===== src/rtl/lift_call_scheduler.sv =====
// rtl/lift_call_scheduler.sv - SCAN-ordered call scheduler for a 4-floor lift
// Optional stall-timeout fault is enabled by defining LIFT_SCHED_TIMEOUT_EN.
module lift_call_scheduler #(
  parameter int unsigned NFLOORS     = 4,
  parameter int unsigned DWELL_CYC   = 3,
  parameter int unsigned TIMEOUT_CYC = 16
) (
  input  logic               clk,
  input  logic               rst,
  input  logic [NFLOORS-1:0] call_req,
  input  logic [1:0]         lift_state,
  output logic [1:0]         floor,
  output logic [NFLOORS-1:0] pending,
  output logic               dir,
  output logic               busy,
  output logic               door_open,
  output logic               fault
);

  localparam int unsigned DW = (DWELL_CYC > 1) ? $clog2(DWELL_CYC) : 1;
  localparam logic [DW-1:0] DWELL_LOAD = DW'(DWELL_CYC - 1);

  if (DWELL_CYC < 1 || TIMEOUT_CYC < 1) begin : g_bad_params
    $error("DWELL_CYC and TIMEOUT_CYC must both be >= 1");
  end

  typedef enum logic [1:0] {
    ST_IDLE  = 2'd0,
    ST_MOVE  = 2'd1,
    ST_DWELL = 2'd2
  } state_t;

  state_t              state_q, state_d;
  logic [1:0]          floor_q, floor_d;
  logic [NFLOORS-1:0]  pending_q, pending_d;
  logic                dir_q, dir_d;
  logic [DW-1:0]       dwell_q, dwell_d;
  logic [NFLOORS-1:0]  clr;
  logic [NFLOORS-1:0]  ls_onehot;
  logic                up_any, dn_any;
  logic [1:0]          up_tgt, dn_tgt;
  logic                fault_blk;

  assign ls_onehot = {{(NFLOORS-1){1'b0}}, 1'b1} << lift_state;

  // Descending scan leaves the lowest floor above; ascending leaves the highest below.
  always_comb begin
    up_any = 1'b0;
    up_tgt = 2'd0;
    dn_any = 1'b0;
    dn_tgt = 2'd0;
    for (int i = NFLOORS - 1; i >= 0; i--) begin
      if (pending_q[i] && (i > int'(lift_state))) begin
        up_any = 1'b1;
        up_tgt = 2'(i);
      end
    end
    for (int i = 0; i < NFLOORS; i++) begin
      if (pending_q[i] && (i < int'(lift_state))) begin
        dn_any = 1'b1;
        dn_tgt = 2'(i);
      end
    end
  end

`ifdef LIFT_SCHED_TIMEOUT_EN
  localparam int unsigned STW = $clog2(TIMEOUT_CYC + 1);
  logic [STW-1:0] stall_q, stall_d;
  logic [1:0]     last_ls_q;
  logic           fault_q, fault_d;
  assign fault_blk = fault_q;
  assign fault     = fault_q;
`else
  assign fault_blk = 1'b0;
  assign fault     = 1'b0;
`endif

  always_comb begin
    state_d = state_q;
    floor_d = floor_q;
    dir_d   = dir_q;
    dwell_d = dwell_q;
    clr     = '0;
`ifdef LIFT_SCHED_TIMEOUT_EN
    stall_d = stall_q;
    fault_d = fault_q;
`endif
    case (state_q)
      ST_IDLE: begin
        if (pending_q != '0) begin
          if (pending_q[lift_state]) begin
            state_d = ST_DWELL;
            dwell_d = DWELL_LOAD;
            clr     = ls_onehot;
          end else if (!fault_blk) begin
            if (up_any && (dir_q || !dn_any)) begin
              dir_d   = 1'b1;
              floor_d = up_tgt;
              state_d = ST_MOVE;
            end else if (dn_any) begin
              dir_d   = 1'b0;
              floor_d = dn_tgt;
              state_d = ST_MOVE;
            end
`ifdef LIFT_SCHED_TIMEOUT_EN
            stall_d = '0;
`endif
          end
        end
      end
      ST_MOVE: begin
        if (lift_state == floor_q) begin
          state_d = ST_DWELL;
          dwell_d = DWELL_LOAD;
          clr     = ls_onehot;
        end else begin
          // Retarget only ever pulls the target nearer along the current sweep.
          if (dir_q && up_any && (up_tgt < floor_q)) begin
            floor_d = up_tgt;
          end else if (!dir_q && dn_any && (dn_tgt > floor_q)) begin
            floor_d = dn_tgt;
          end
`ifdef LIFT_SCHED_TIMEOUT_EN
          if (lift_state != last_ls_q) begin
            stall_d = '0;
          end else if (stall_q == STW'(TIMEOUT_CYC - 1)) begin
            fault_d = 1'b1;
            state_d = ST_IDLE;
          end else begin
            stall_d = stall_q + 1'b1;
          end
`endif
        end
      end
      ST_DWELL: begin
        clr = ls_onehot;
        if (dwell_q == '0) begin
          state_d = ST_IDLE;
        end else begin
          dwell_d = dwell_q - 1'b1;
        end
      end
      default: state_d = ST_IDLE;
    endcase
    pending_d = (pending_q | call_req) & ~clr;
  end

  always_ff @(posedge clk) begin
    if (rst) begin
      state_q   <= ST_IDLE;
      floor_q   <= 2'd0;
      pending_q <= '0;
      dir_q     <= 1'b1;
      dwell_q   <= '0;
    end else begin
      state_q   <= state_d;
      floor_q   <= floor_d;
      pending_q <= pending_d;
      dir_q     <= dir_d;
      dwell_q   <= dwell_d;
    end
  end

`ifdef LIFT_SCHED_TIMEOUT_EN
  always_ff @(posedge clk) begin
    if (rst) begin
      stall_q   <= '0;
      last_ls_q <= 2'd0;
      fault_q   <= 1'b0;
    end else begin
      stall_q   <= stall_d;
      last_ls_q <= lift_state;
      fault_q   <= fault_d;
    end
  end
`endif

  assign floor     = floor_q;
  assign pending   = pending_q;
  assign dir       = dir_q;
  assign busy      = (state_q != ST_IDLE);
  assign door_open = (state_q == ST_DWELL);

endmodule


===== config.mk =====
export PLATFORM = ihp-sg13g2
export DESIGN_NAME = lift_call_scheduler
export DESIGN_NICKNAME = d
export VERILOG_FILES = /design/src/rtl/lift_call_scheduler.sv
export SDC_FILE = /design/constraint.sdc
export NUM_CORES = 1
export LEC_CHECK = 0
export BUFFER_PORTS_ARGS = -buffer_cell sg13g2_buf_1
export CORE_AREA = 20 20 83 86
export CTS_CLUSTER_DIAMETER = 30
export DETAILED_ROUTE_END_ITERATION = 10
export DIE_AREA = 0 0 103 106
export GPL_TIMING_DRIVEN = 1
export PLACE_DENSITY = 0.66
export REMOVE_ABC_BUFFERS = 1
export SLEW_MARGIN = 30
export SYNTH_ARGS = -nofsm -noshare
export SYNTH_HDL_FRONTEND = slang
export SYNTH_SLANG_ARGS = --single-unit

===== constraint.sdc =====
create_clock -name clk -period 1.65 [get_ports clk]
set_clock_uncertainty 0.1 [all_clocks]
set_input_delay 0.165 -clock clk [delete_from_list [all_inputs] [get_ports clk]]
set_output_delay 0.165 -clock clk [all_outputs]
set_load 0.05 [all_outputs]

**Yosys cells after proc, flatten, opt, wreduce, memory -nomap -nowiden**

Cells that the tools add are included.

- Register bits after elaboration: 11
- Input bits: 8
- Output and inout port bits: 10

- $add $sub $neg: 1
- $lt $le $gt $ge: 9
- Eq/ne operators: 13
- Shift operators: 1
- Multiplexer cells: 38
- Bitwise logic cells: 4
- Reductions and logical operators: 25

Operators by type and width:

| cell | count |
|---|---|
| $mux 2 | 20 |
| $mux 4 | 3 |
| $ne 2x2->1 const B | 6 |
| $pmux 2 s3 | 2 |
| $pmux 4 s3 | 1 |
| $logic_and 1x1->1 | 11 |
| $mux 1 | 10 |
| $reduce_and 4->1 | 2 |
| $ne 3x3->1 const B | 2 |
| $reduce_and 6->1 | 1 |
| $reduce_bool 2->1 | 3 |
| $reduce_and 5->1 | 1 |
| $and 4x4->4 | 1 |
| $gt 2x2->1 const A | 2 |
| $logic_not 2->1 | 2 |
| $lt 1x2->1 const A | 2 |
| $ne 4x4->1 const B | 1 |
| $not 4->4 | 1 |
| $or 4x4->4 | 1 |
| $pmux 2 s2 | 1 |
| $reduce_bool 4->1 | 1 |
| $shl 1x2->4 const A | 1 |
| $lt 2x3->1 const B | 1 |
| $reduce_bool 3->1 | 1 |
| other kinds (13) | 14 |

**Longest topological paths before layout**

Gate-level depths: netlist of the first run.

- Depth after elaboration: 12
- Depth in mapped cells: 6
- Mapped depth without buffers: 5

**Worst setup path after synthesis of the first run**

OpenSTA, ideal clock, no wires.

- Kind: register to register
- Start point: reg pending_q[2] (netlist: pending[2])
- End point: reg floor_q[0] (netlist: floor[0])
- Library setup time: 0.122 ns
- Arrival time: 1.081 ns
- Data required time: 1.428 ns
- Slack: 0.347 ns
- Cell stages (with the launch flop): 7
- Period minus slack after synthesis: 1.303 ns
- Cell sequence: dfrbpq_1 -> buf_8 -> nand2_2 -> nand4_1 -> a21o_1 -> a22oi_1 -> mux2_1

- Cells in the longest elaborated chain, start to end: 9
- Elaborated cells between the ends (all ways): 33
- Those cells by class: 2 x order compare; 4 x eq/ne; 16 x mux; 11 x reduce/logical

Ends and longest elaborated chain:

| what | line | RTL |
|---|---|---|
| start, declared | 35 | `logic [NFLOORS-1:0] pending_q, pending_d;` |
| start signal, assigned | 158 | `pending_q <= pending_d;` |
| parallel branches: the longest is 9 deep, another holds $lt 2x2->1 | - |  |
| end signal, assigned | 157 | `floor_q <= floor_d;` |
| end, declared | 34 | `logic [1:0] floor_q, floor_d;` |

Several ways; the timed one is not identified. The select of a mux whose other input is x is not followed.
A chain may end at the register's enable or synchronous reset.

**Final worst setup path of the first run**

- Start point: reg pending_q[2] (netlist: pending[2])
- End point: reg floor_q[1] (netlist: floor[1])

The elaborated chain is that of the path after synthesis.

==> out/qor.yml, run 1 <==
synthesis:
  synth_mux_area_frac: 0.0251
  syn_avg_cell_area_um2: 14.2
  ys_types: 24
  synthCells: 102
  ys_seq_area_frac: 0.373
  synth_top_cell_by_area: "dfrbpq_1"
  synth-xor-area-share: 0.0201
  synth_comb_area_leader: "compound AO/OA/AOI/OAI gates"
  syn_area_um2: 1440
  ys_seq_elements: 11
  synth_top_area_share: 0.373
  synth-simple-area-share: 0.200
  yosysWarnings: 1
  synthTopCellsByArea: "dfrbpq_1 (37%), o21ai_1 (8.8%), a21oi_1 (8.2%)"
  synth-compound-area-share: 0.275
floorplanning:
  fp.dieH_um: 106
  dieWidth_um: 103
  n_tap_cell: 0
  io_pins: 18
  std_cell_rows: 16
  core_um2: 3770
  start_util: 0.383
  die_area_um2: 10900
sta:
  tns_ns: 0
  rsz0062_at_grt: "false"
  tightest_slew_ns: 0.221
  relSlewSlack: 0.912
  min_period_ns: 1.30
  setup_viol: 0
  finalCritPeriodShare: 0.786
  hold_viol_final: 0
  drv_fanout: 0
  fmax_mhz: 771
  layout_setup_ws_ns: 0.353
  drv_slew: 0
clock_network:
  cts_tree: "done"
  clkLatencyLatePin_ns: 0.16
  htreeDepth: 1
  path_clk_slew_ns: 0.07
  cts_setup_buffers: 0
  clkSinkCount: 11
  clk_path_buf_depth: 2
  cts_hold_buf: 0
  cts_buffers: 3
  ctsResizeCount: 0
  cts_root_buffer: "buf_2"
placement:
  placed_area_um2: 1580
  io_buffers: 16
  dp_hpwl_mm: 2.32
  gp_congestion: 0.525
  dp_worst_setup_slack_ns: 0.265
routing:
  dr_total_vias: 800
  via_per_inst: 6.11
  wl_mm: 2.77
  first_pass_iters: 4
  drc: 0
  wire_per_inst_um: 21.1
  ant_nets: 0
  drt_iter0_drc: 66
worst_setup_path:
  arrival_ns: 1.25
  cp-start-kind: "register"
  cp_common_cell: "a221oi_1"
  crit_type: "reg -> reg"
  cp_slowest_cell: "dfrbpq_1"
  path_max_fanout: 7
  cp_top_family: "compound AO/OA/AOI/OAI gates"
  critPathMaxStageDelay_ns: 0.22
  path_cells: "buf_1 > a21o_1 > a221oi_1 > a21oi_1 > a221oi_1 > mux2_1"
  path_buf_inv: 1
  required_ns: 1.60
  endpoint_kind: "register"
global_route:
  track_usage: 0.0373
  grt_max_degree: 9
  gr-total-overflow: 0
  antenna_found_initial: 0
  grt_first_pass_wirelength_mm: 4.54
  grt_pass1_vias: 759
power:
  power.density_nw_per_um2: 474
  p_leak_nw: 140
  ir_drop_mv: 1.72
layout:
  antenna_cells: 0
  fin_util: 0.427
  final_area_um2: 1610
  area_growth_pct: 11.6
  nets: 140
  layout-drive-gt1-share: 0.0611
status:
  outcome: "completed"
worst_hold_path:
  hp-class: "in -> reg"
job:
  cap_violations: 0
-- state kept, by name (all words and copies together), names as in the netlist --
name,cells
pending,4
dwell_q,2
floor,2
state_q,2
dir,1
-- layer usage --
| metal | wire length (um) | track usage |
|---|---|---|
| Metal2 | 1330 | 0.0998 |
| Metal4 | 191 | 0 |
| Metal5 | 0 | 0 |
| Metal3 | 1240 | 0.0560 |
-- tightest hold or removal path: cells and delay by family --
kind,cells,cell delay (ns)
buf+inv,1,0.05
compound gates,2,0.10
-- power breakdown --
group	switching [mW]	internal (mW)	total (mW)
clock	0.0563	0.0382	0.0946
combinational	0.154	0.0783	0.232
sequential	0.0317	0.405	0.436
total	0.242	0.521	0.763
-- cells in the mapped netlist (all sizes together) --
| cell type | count |
|---|---|
| nand2 | 10 |
| dfrbpq | 11 |
| a21o | 4 |
| nor2 | 4 |
| a221oi | 4 |
| nand4 | 3 |
| nand3b | 1 |
| or2 | 2 |
| inv | 8 |
| o21ai | 14 |
| nand2b | 6 |
| a22oi | 4 |
| buf | 5 |
| nor2b | 4 |
| xor2 | 2 |
| nor3 | 3 |
| mux2 | 2 |
| a21oi | 13 |
| tiehi | 1 |
| tielo | 1 |
-- cell type report --
class	count	area, um^2
clock inverters	1	5.44
repair buffers	20	147
tie cells	12	87.1
fillers	241	2160
multi-input cells	76	751
inverters	8	54.4
clock buffers	3	27.2
flip-flops and latches	11	539
-- through the flow --
step	total power, mW	hold WS [ns]	instances
after floorplan	0.613	0.118	107
after global placement	0.676	0.213	127
after detailed placement	0.677	0.234	127
after CTS	0.770	0.0825	131
after global routing	0.803	0.0857	131
final	0.763	0.0897	131
-- path summary, 6_finish.rpt --
check	cells past startpoint	slack, ns	startpoint	to
setup / recovery	6	0.35	pending[2]	floor[1]
hold / removal	3	0.09	call_req[2]	pending[2]
setup reg to reg	6	0.35	pending[2]	floor[1]
hold reg to reg	2	0.25	dwell_q[1]	dwell_q[0]
-- kinds of logic (layout without fill, tap and decap cells) --
group | count (synthesis) | count (layout)
xor+xnor | 2 | 2
compound gates | 39 | 39
buf+inv | 13 | 32
mux | 2 | 2
other cells | 2 | 12
flops | 11 | 11
simple gates | 33 | 33
-- cell usage in the layout (no fill, tap or decap), drive strengths merged, types with 3 or more instances in the layout --
cell,Yosys,final
o21ai,14,14
nand2,10,10
a21o,4,4
a22oi,4,4
buf,5,23
nor2b,4,4
inv,8,9
a21oi,13,13
dfrbpq,11,11
nor3,3,3
nor2,4,4
nand2b,6,6
tiehi,1,11
nand4,3,3
a221oi,4,4
Power figures use the tool's default switching activity.
==> inputs of run 2 (changes only) <==
--- a/config.mk
+++ b/config.mk
@@ -11,7 +11,7 @@
 export DETAILED_ROUTE_END_ITERATION = 10
 export DIE_AREA = 0 0 103 106
 export GPL_TIMING_DRIVEN = 1
-export PLACE_DENSITY = 0.66
+export PLACE_DENSITY = 0.68
 export REMOVE_ABC_BUFFERS = 1
 export SLEW_MARGIN = 30
 export SYNTH_ARGS = -nofsm -noshare
==> constraint.sdc (replaced) <==
create_clock -name clk -period 1.1 [get_ports clk]
set_clock_uncertainty 0.1 [all_clocks]
set_input_delay 0.11 -clock clk [delete_from_list [all_inputs] [get_ports clk]]
set_output_delay 0.11 -clock clk [all_outputs]
set_load 0.05 [all_outputs]
==> out/qor.yml, run 2 (same netlist as run 1, synthesis figures left out) <==
status:
  outcome: "finished, violations left"
  violations: "negative setup slack"
floorplanning:
  io_pins: 18
  n_tap_cell: 0
  die_area_um2: 10900
  start_util: 0.383
  std_cell_rows: 16
  dieWidth_um: 103
  core_um2: 3770
  fp.dieH_um: 106
global_route:
  use_metal3: 0.0698
  antenna_found_initial: 0
  grt_max_degree: 9
  grt_pass1_vias: 900
  track_usage: 0.0431
  gr-total-overflow: 0
  use_metal2: 0.108
  grt_first_pass_wirelength_mm: 5.25
  use_metal4: 0
  busiest_layer: "Metal2"
routing:
  drc: 0
  ant_nets: 0
  wire_per_inst_um: 20.0
  dr_total_vias: 907
  wl_mm: 3.32
  via_per_inst: 5.46
  first_pass_iters: 4
  drt_iter0_drc: 63
worst_setup_path:
  path_cells: "a21o_1 > a221oi_1 > a21oi_1 > a221oi_1 > mux2_1"
  reg2reg_setup_slack_ns: -0.05
  arrival_ns: 1.11
  path_buf_inv: 0
  cp_slowest_cell: "dfrbpq_2"
  crit_type: "reg -> reg"
  critPathMaxStageDelay_ns: 0.22
  endpoint_kind: "register"
  reg2reg_from: "pending[2]"
  required_ns: 1.06
  cp_common_cell: "a221oi_1"
  r2r-end: "floor[1]"
  path_max_fanout: 5
  reg2reg_depth: 5
  cp-start-kind: "register"
  cp_top_family: "compound AO/OA/AOI/OAI gates"
sta:
  relSlewSlack: 0.910
  finalCritPeriodShare: 1.04
  hold_viol_final: 0
  drv_fanout: 0
  rsz0062_at_grt: "true"
  min_period_ns: 1.15
  drv_slew: 0
  fmax_mhz: 870
  tns_ns: -0.0843
  layout_setup_ws_ns: -0.0488
  tightest_slew_ns: 0.226
  setup_viol: 3
layout:
  fill_cells: 245
  final_common_cell: "buf_1"
  antenna_cells: 0
  area_growth_pct: 33.0
  regArea_um2: 550
  final_cell_mix: "buf_1 (51), o21ai_1 (14), a21oi_1 (11), tiehi (11), nand2_1 (8)"
  layout-drive-gt1-share: 0.133
  final_area_um2: 1920
  largest_reg_flops: 4
  multi_input_comb_area_um2: 777
  nets: 175
power:
  p_comb_frac: 0.359
  p_int_uw: 843
  p_seq_frac: 0.523
  ir_drop_mv: 7.77
  power.density_nw_per_um2: 651
  p_clk_frac: 0.118
  p_sw_uw: 408
  p_leak_nw: 120
  switching_share: 0.326
worst_hold_path:
  min_from: "call_req[1]"
  whs_endpoint: "pending[1]"
  hp-class: "in -> reg"
  hold_depth: 3
clock_network:
  cts_root_buffer: "buf_2"
  cts_buffers: 3
  clkSinkCount: 11
  clk_path_buf_depth: 2
  path_clk_slew_ns: 0.07
  htreeDepth: 1
  cts_tree: "done"
  clkLatencyLatePin_ns: 0.17
placement:
  io_buffers: 16
  placed_area_um2: 1790
  gp_congestion: 0.536
  dp_hpwl_mm: 2.63
job:
  cap_violations: 0
==> run 2: cell count changes in the layout (fill, tap and decap cells not counted), moves of 2 or more <==
cell      delta
a21oi_2      +2
dfrbpq_1     -6
a21oi_1      -2
buf_2        +2
buf_1       +32
dfrbpq_2     +6
==> run 2: how the worst max path moves through the flow <==
stage / depth (start not counted) / slack (ns) / startpoint / to
2_1_floorplan: 5 / -0.16 / pending[2] / floor[0]
3_3_place_gp: 8 / -0.1 / lift_state[1] / pending[1]
3_5_place_dp: 7 / -0.15 / lift_state[1] / floor[0]
4_1_cts: 5 / -0.01 / pending[2] / floor[1]
5_1_grt: 5 / -0.10 / floor[1] / floor[0]
6_report: 5 / -0.05 / pending[2] / floor[1]
==> run 2: power by group through the flow <==
stage | registers (mW) | logic, mW | clock network, mW
floorplan | 0.710 | 0.210 | 0
global placement | 0.656 | 0.406 | 0
detailed placement | 0.657 | 0.412 | 0
CTS | 0.652 | 0.428 | 0.152
global route | 0.658 | 0.492 | 0.162
finish | 0.654 | 0.449 | 0.148
==> run 2: cell type report <==
| type | count | share of cell area |
|---|---|---|
| inverters | 8 | 0.0283 |
| clock inverters | 1 | 0.00283 |
| flip-flops and latches | 11 | 0.286 |
| multi-input cells | 76 | 0.404 |
| tie cells | 12 | 0.0453 |
| clock buffers | 3 | 0.0142 |
| repair buffers | 55 | 0.219 |
==> run 2: per-layer routing <==
layer	wire length (um)	part of all wire	vias to the layer above
Metal3	1500	0.45	33
Metal4	124	0.037	2
Metal1	-	-	482
Metal2	1700	0.51	390
Metal5	5	0.0015	-
==> run 2: metrics by stage <==
step                hold slack [ns]   util  worst slack (ns)  total power [mW]  instances
floorplan                    0.0627      -            -0.164             0.920        107
global placement              0.205  0.475           -0.0981              1.06        154
detailed placement            0.213  0.475            -0.154              1.07        154
CTS                          0.0279  0.498           -0.0125              1.23        163
global route                 0.0288  0.509            -0.101              1.31        166
finish                       0.0330  0.509           -0.0488              1.25        166
==> run 2: repair_timing <==
item                       in CTS  in global routing
hold buffers                    0                  0
pin swaps                       6                  9
setup endpoints to repair       6                 12
setup buffers                   5                  4
gates cloned                    0                  0
gates resized for setup         6                  6
==> run 2: worst register-to-register path: stages (launching register included) <==
cell      delay (ns)
dfrbpq_2        0.22
a21o_1          0.13
a221oi_1        0.20
a21oi_1         0.07
a221oi_1        0.19
mux2_1          0.14
==> inputs of run 3 (changes only) <==
--- a/config.mk
+++ b/config.mk
@@ -7,6 +7,7 @@
 export LEC_CHECK = 0
 export BUFFER_PORTS_ARGS = -buffer_cell sg13g2_buf_1
 export CORE_AREA = 20 20 83 86
+export CTS_BUF_LIST = sg13g2_buf_8
 export CTS_CLUSTER_DIAMETER = 30
 export DETAILED_ROUTE_END_ITERATION = 10
 export DIE_AREA = 0 0 103 106
==> out/qor.yml, run 3 (same netlist as run 1, synthesis figures left out) <==
status:
  outcome: "finished, violations left"
  violations: "negative setup slack"
routing:
  drt_iter0_drc: 58
  drc: 0
  wl_mm: 3.26
  wire_per_inst_um: 20.5
  ant_nets: 0
  dr_total_vias: 870
  first_pass_iters: 4
  via_per_inst: 5.47
global_route:
  antenna_found_initial: 0
  grt_first_pass_wirelength_mm: 5.12
  gr-total-overflow: 0
  grt_max_degree: 9
  grt_pass1_vias: 883
  track_usage: 0.0418
sta:
  relSlewSlack: 0.910
  layout_setup_ws_ns: -0.0261
  tightest_slew_ns: 0.226
  hold_viol_final: 0
  drv_slew: 0
  rsz0062_at_grt: "true"
  min_period_ns: 1.13
  setup_viol: 3
  fmax_mhz: 888
  finalCritPeriodShare: 1.02
  drv_fanout: 0
  tns_ns: -0.0520
layout:
  nets: 168
  area_growth_pct: 32.2
  layout-drive-gt1-share: 0.126
  regArea_um2: 546
  final_cell_mix: "buf_1 (43), o21ai_1 (14), a21oi_1 (11), tiehi (11), nand2_1 (9)"
  antenna_cells: 0
  multi_input_comb_area_um2: 773
  largest_reg_flops: 4
  fill_cells: 241
  final_common_cell: "buf_1"
worst_hold_path:
  min_from: "call_req[0]"
  hold_depth: 3
  hp-class: "in -> reg"
floorplanning:
  fp.dieH_um: 106
  io_pins: 18
  dieWidth_um: 103
  n_tap_cell: 0
  core_um2: 3770
  start_util: 0.383
  std_cell_rows: 16
  die_area_um2: 10900
clock_network:
  cts_tree: "done"
  cts_root_buffer: "buf_8"
  path_clk_slew_ns: 0.03
  cts_buffers: 3
  clkLatencyLatePin_ns: 0.13
  clk_path_buf_depth: 2
  clkSinkCount: 11
  htreeDepth: 1
worst_setup_path:
  crit_start: "pending[2]"
  arrival_ns: 1.03
  required_ns: 1.01
  reg2reg_from: "pending[2]"
  endpoint_kind: "register"
  reg2reg_depth: 5
  cp-start-kind: "register"
  path_max_fanout: 6
  crit_type: "reg -> reg"
placement:
  gp_congestion: 0.536
  dp_worst_setup_slack_ns: -0.154
  dp_hpwl_mm: 2.63
  io_buffers: 16
power:
  p_leak_nw: 122
  power.density_nw_per_um2: 732
  ir_drop_mv: 13.9
job:
  cap_violations: 0
==> run 3: cell types whose count changed in the layout (fill, tap and decap cells not counted), sizes merged <==
cell / delta
buf: -7
==> run 3: path summary, 6_finish.rpt <==
| path | slack (ns) | to |
|---|---|---|
| min | 0.08 | pending[0] |
| min reg2reg | 0.23 | dwell_q[1] |
| max | -0.03 | floor[0] |
| max reg2reg | -0.03 | floor[0] |
==> run 3: stage by stage <==
step           area, um^2  instances  power, mW   util  hold slack, ns
2_1_floorplan        1430        107      0.920      -          0.0627
3_3_place_gp         1790        154       1.06  0.475           0.205
3_5_place_dp         1790        154       1.07  0.475           0.213
4_1_cts              1890        159       1.39  0.500          0.0794
5_1_grt              1910        159       1.46  0.506          0.0919
6_report             1910        159       1.40  0.506          0.0817
==> run 3: worst max-delay path: stages, from the launching register on <==
cell and delay [ns]:
dfrbpq_2 0.20, a21o_1 0.14, a221oi_1 0.18, nor2_1 0.08, a221oi_1 0.17, mux2_1 0.13
==> run 3: routing by layer <==
| layer | vias up | routed length, um | share of wire | track usage |
|---|---|---|---|---|
| Metal1 | 470 | - | - | - |
| Metal2 | 383 | 1670 | 0.51 | 0.103 |
| Metal3 | 17 | 1510 | 0.46 | 0.0688 |
| Metal4 | 0 | 89 | 0.027 | 0 |
| Metal5 | - | 0 | 0 | 0 |
==> run 3: what timing repair did <==
action / 4_1_cts / 5_1_grt
setup endpoints to repair: 6 / 10
hold endpoints to repair: 0 / 0
hold buffers: 0 / 0
gates resized for setup: 3 / 7
pin swaps: 6 / 6
setup buffers: 1 / 1
==> run 3: where the power goes <==
group	switching [mW]	total (mW)	internal [mW]
clock	0.104	0.308	0.204
sequential	0.0401	0.657	0.617
combinational	0.272	0.431	0.160
==> run 3: final cells by class <==
type                    count  area share
clock buffers               3      0.0371
repair buffers             48       0.195
flip-flops and latches     11       0.286
clock inverters             1     0.00285
multi-input cells          76       0.405
tie cells                  12      0.0456
inverters                   8      0.0285
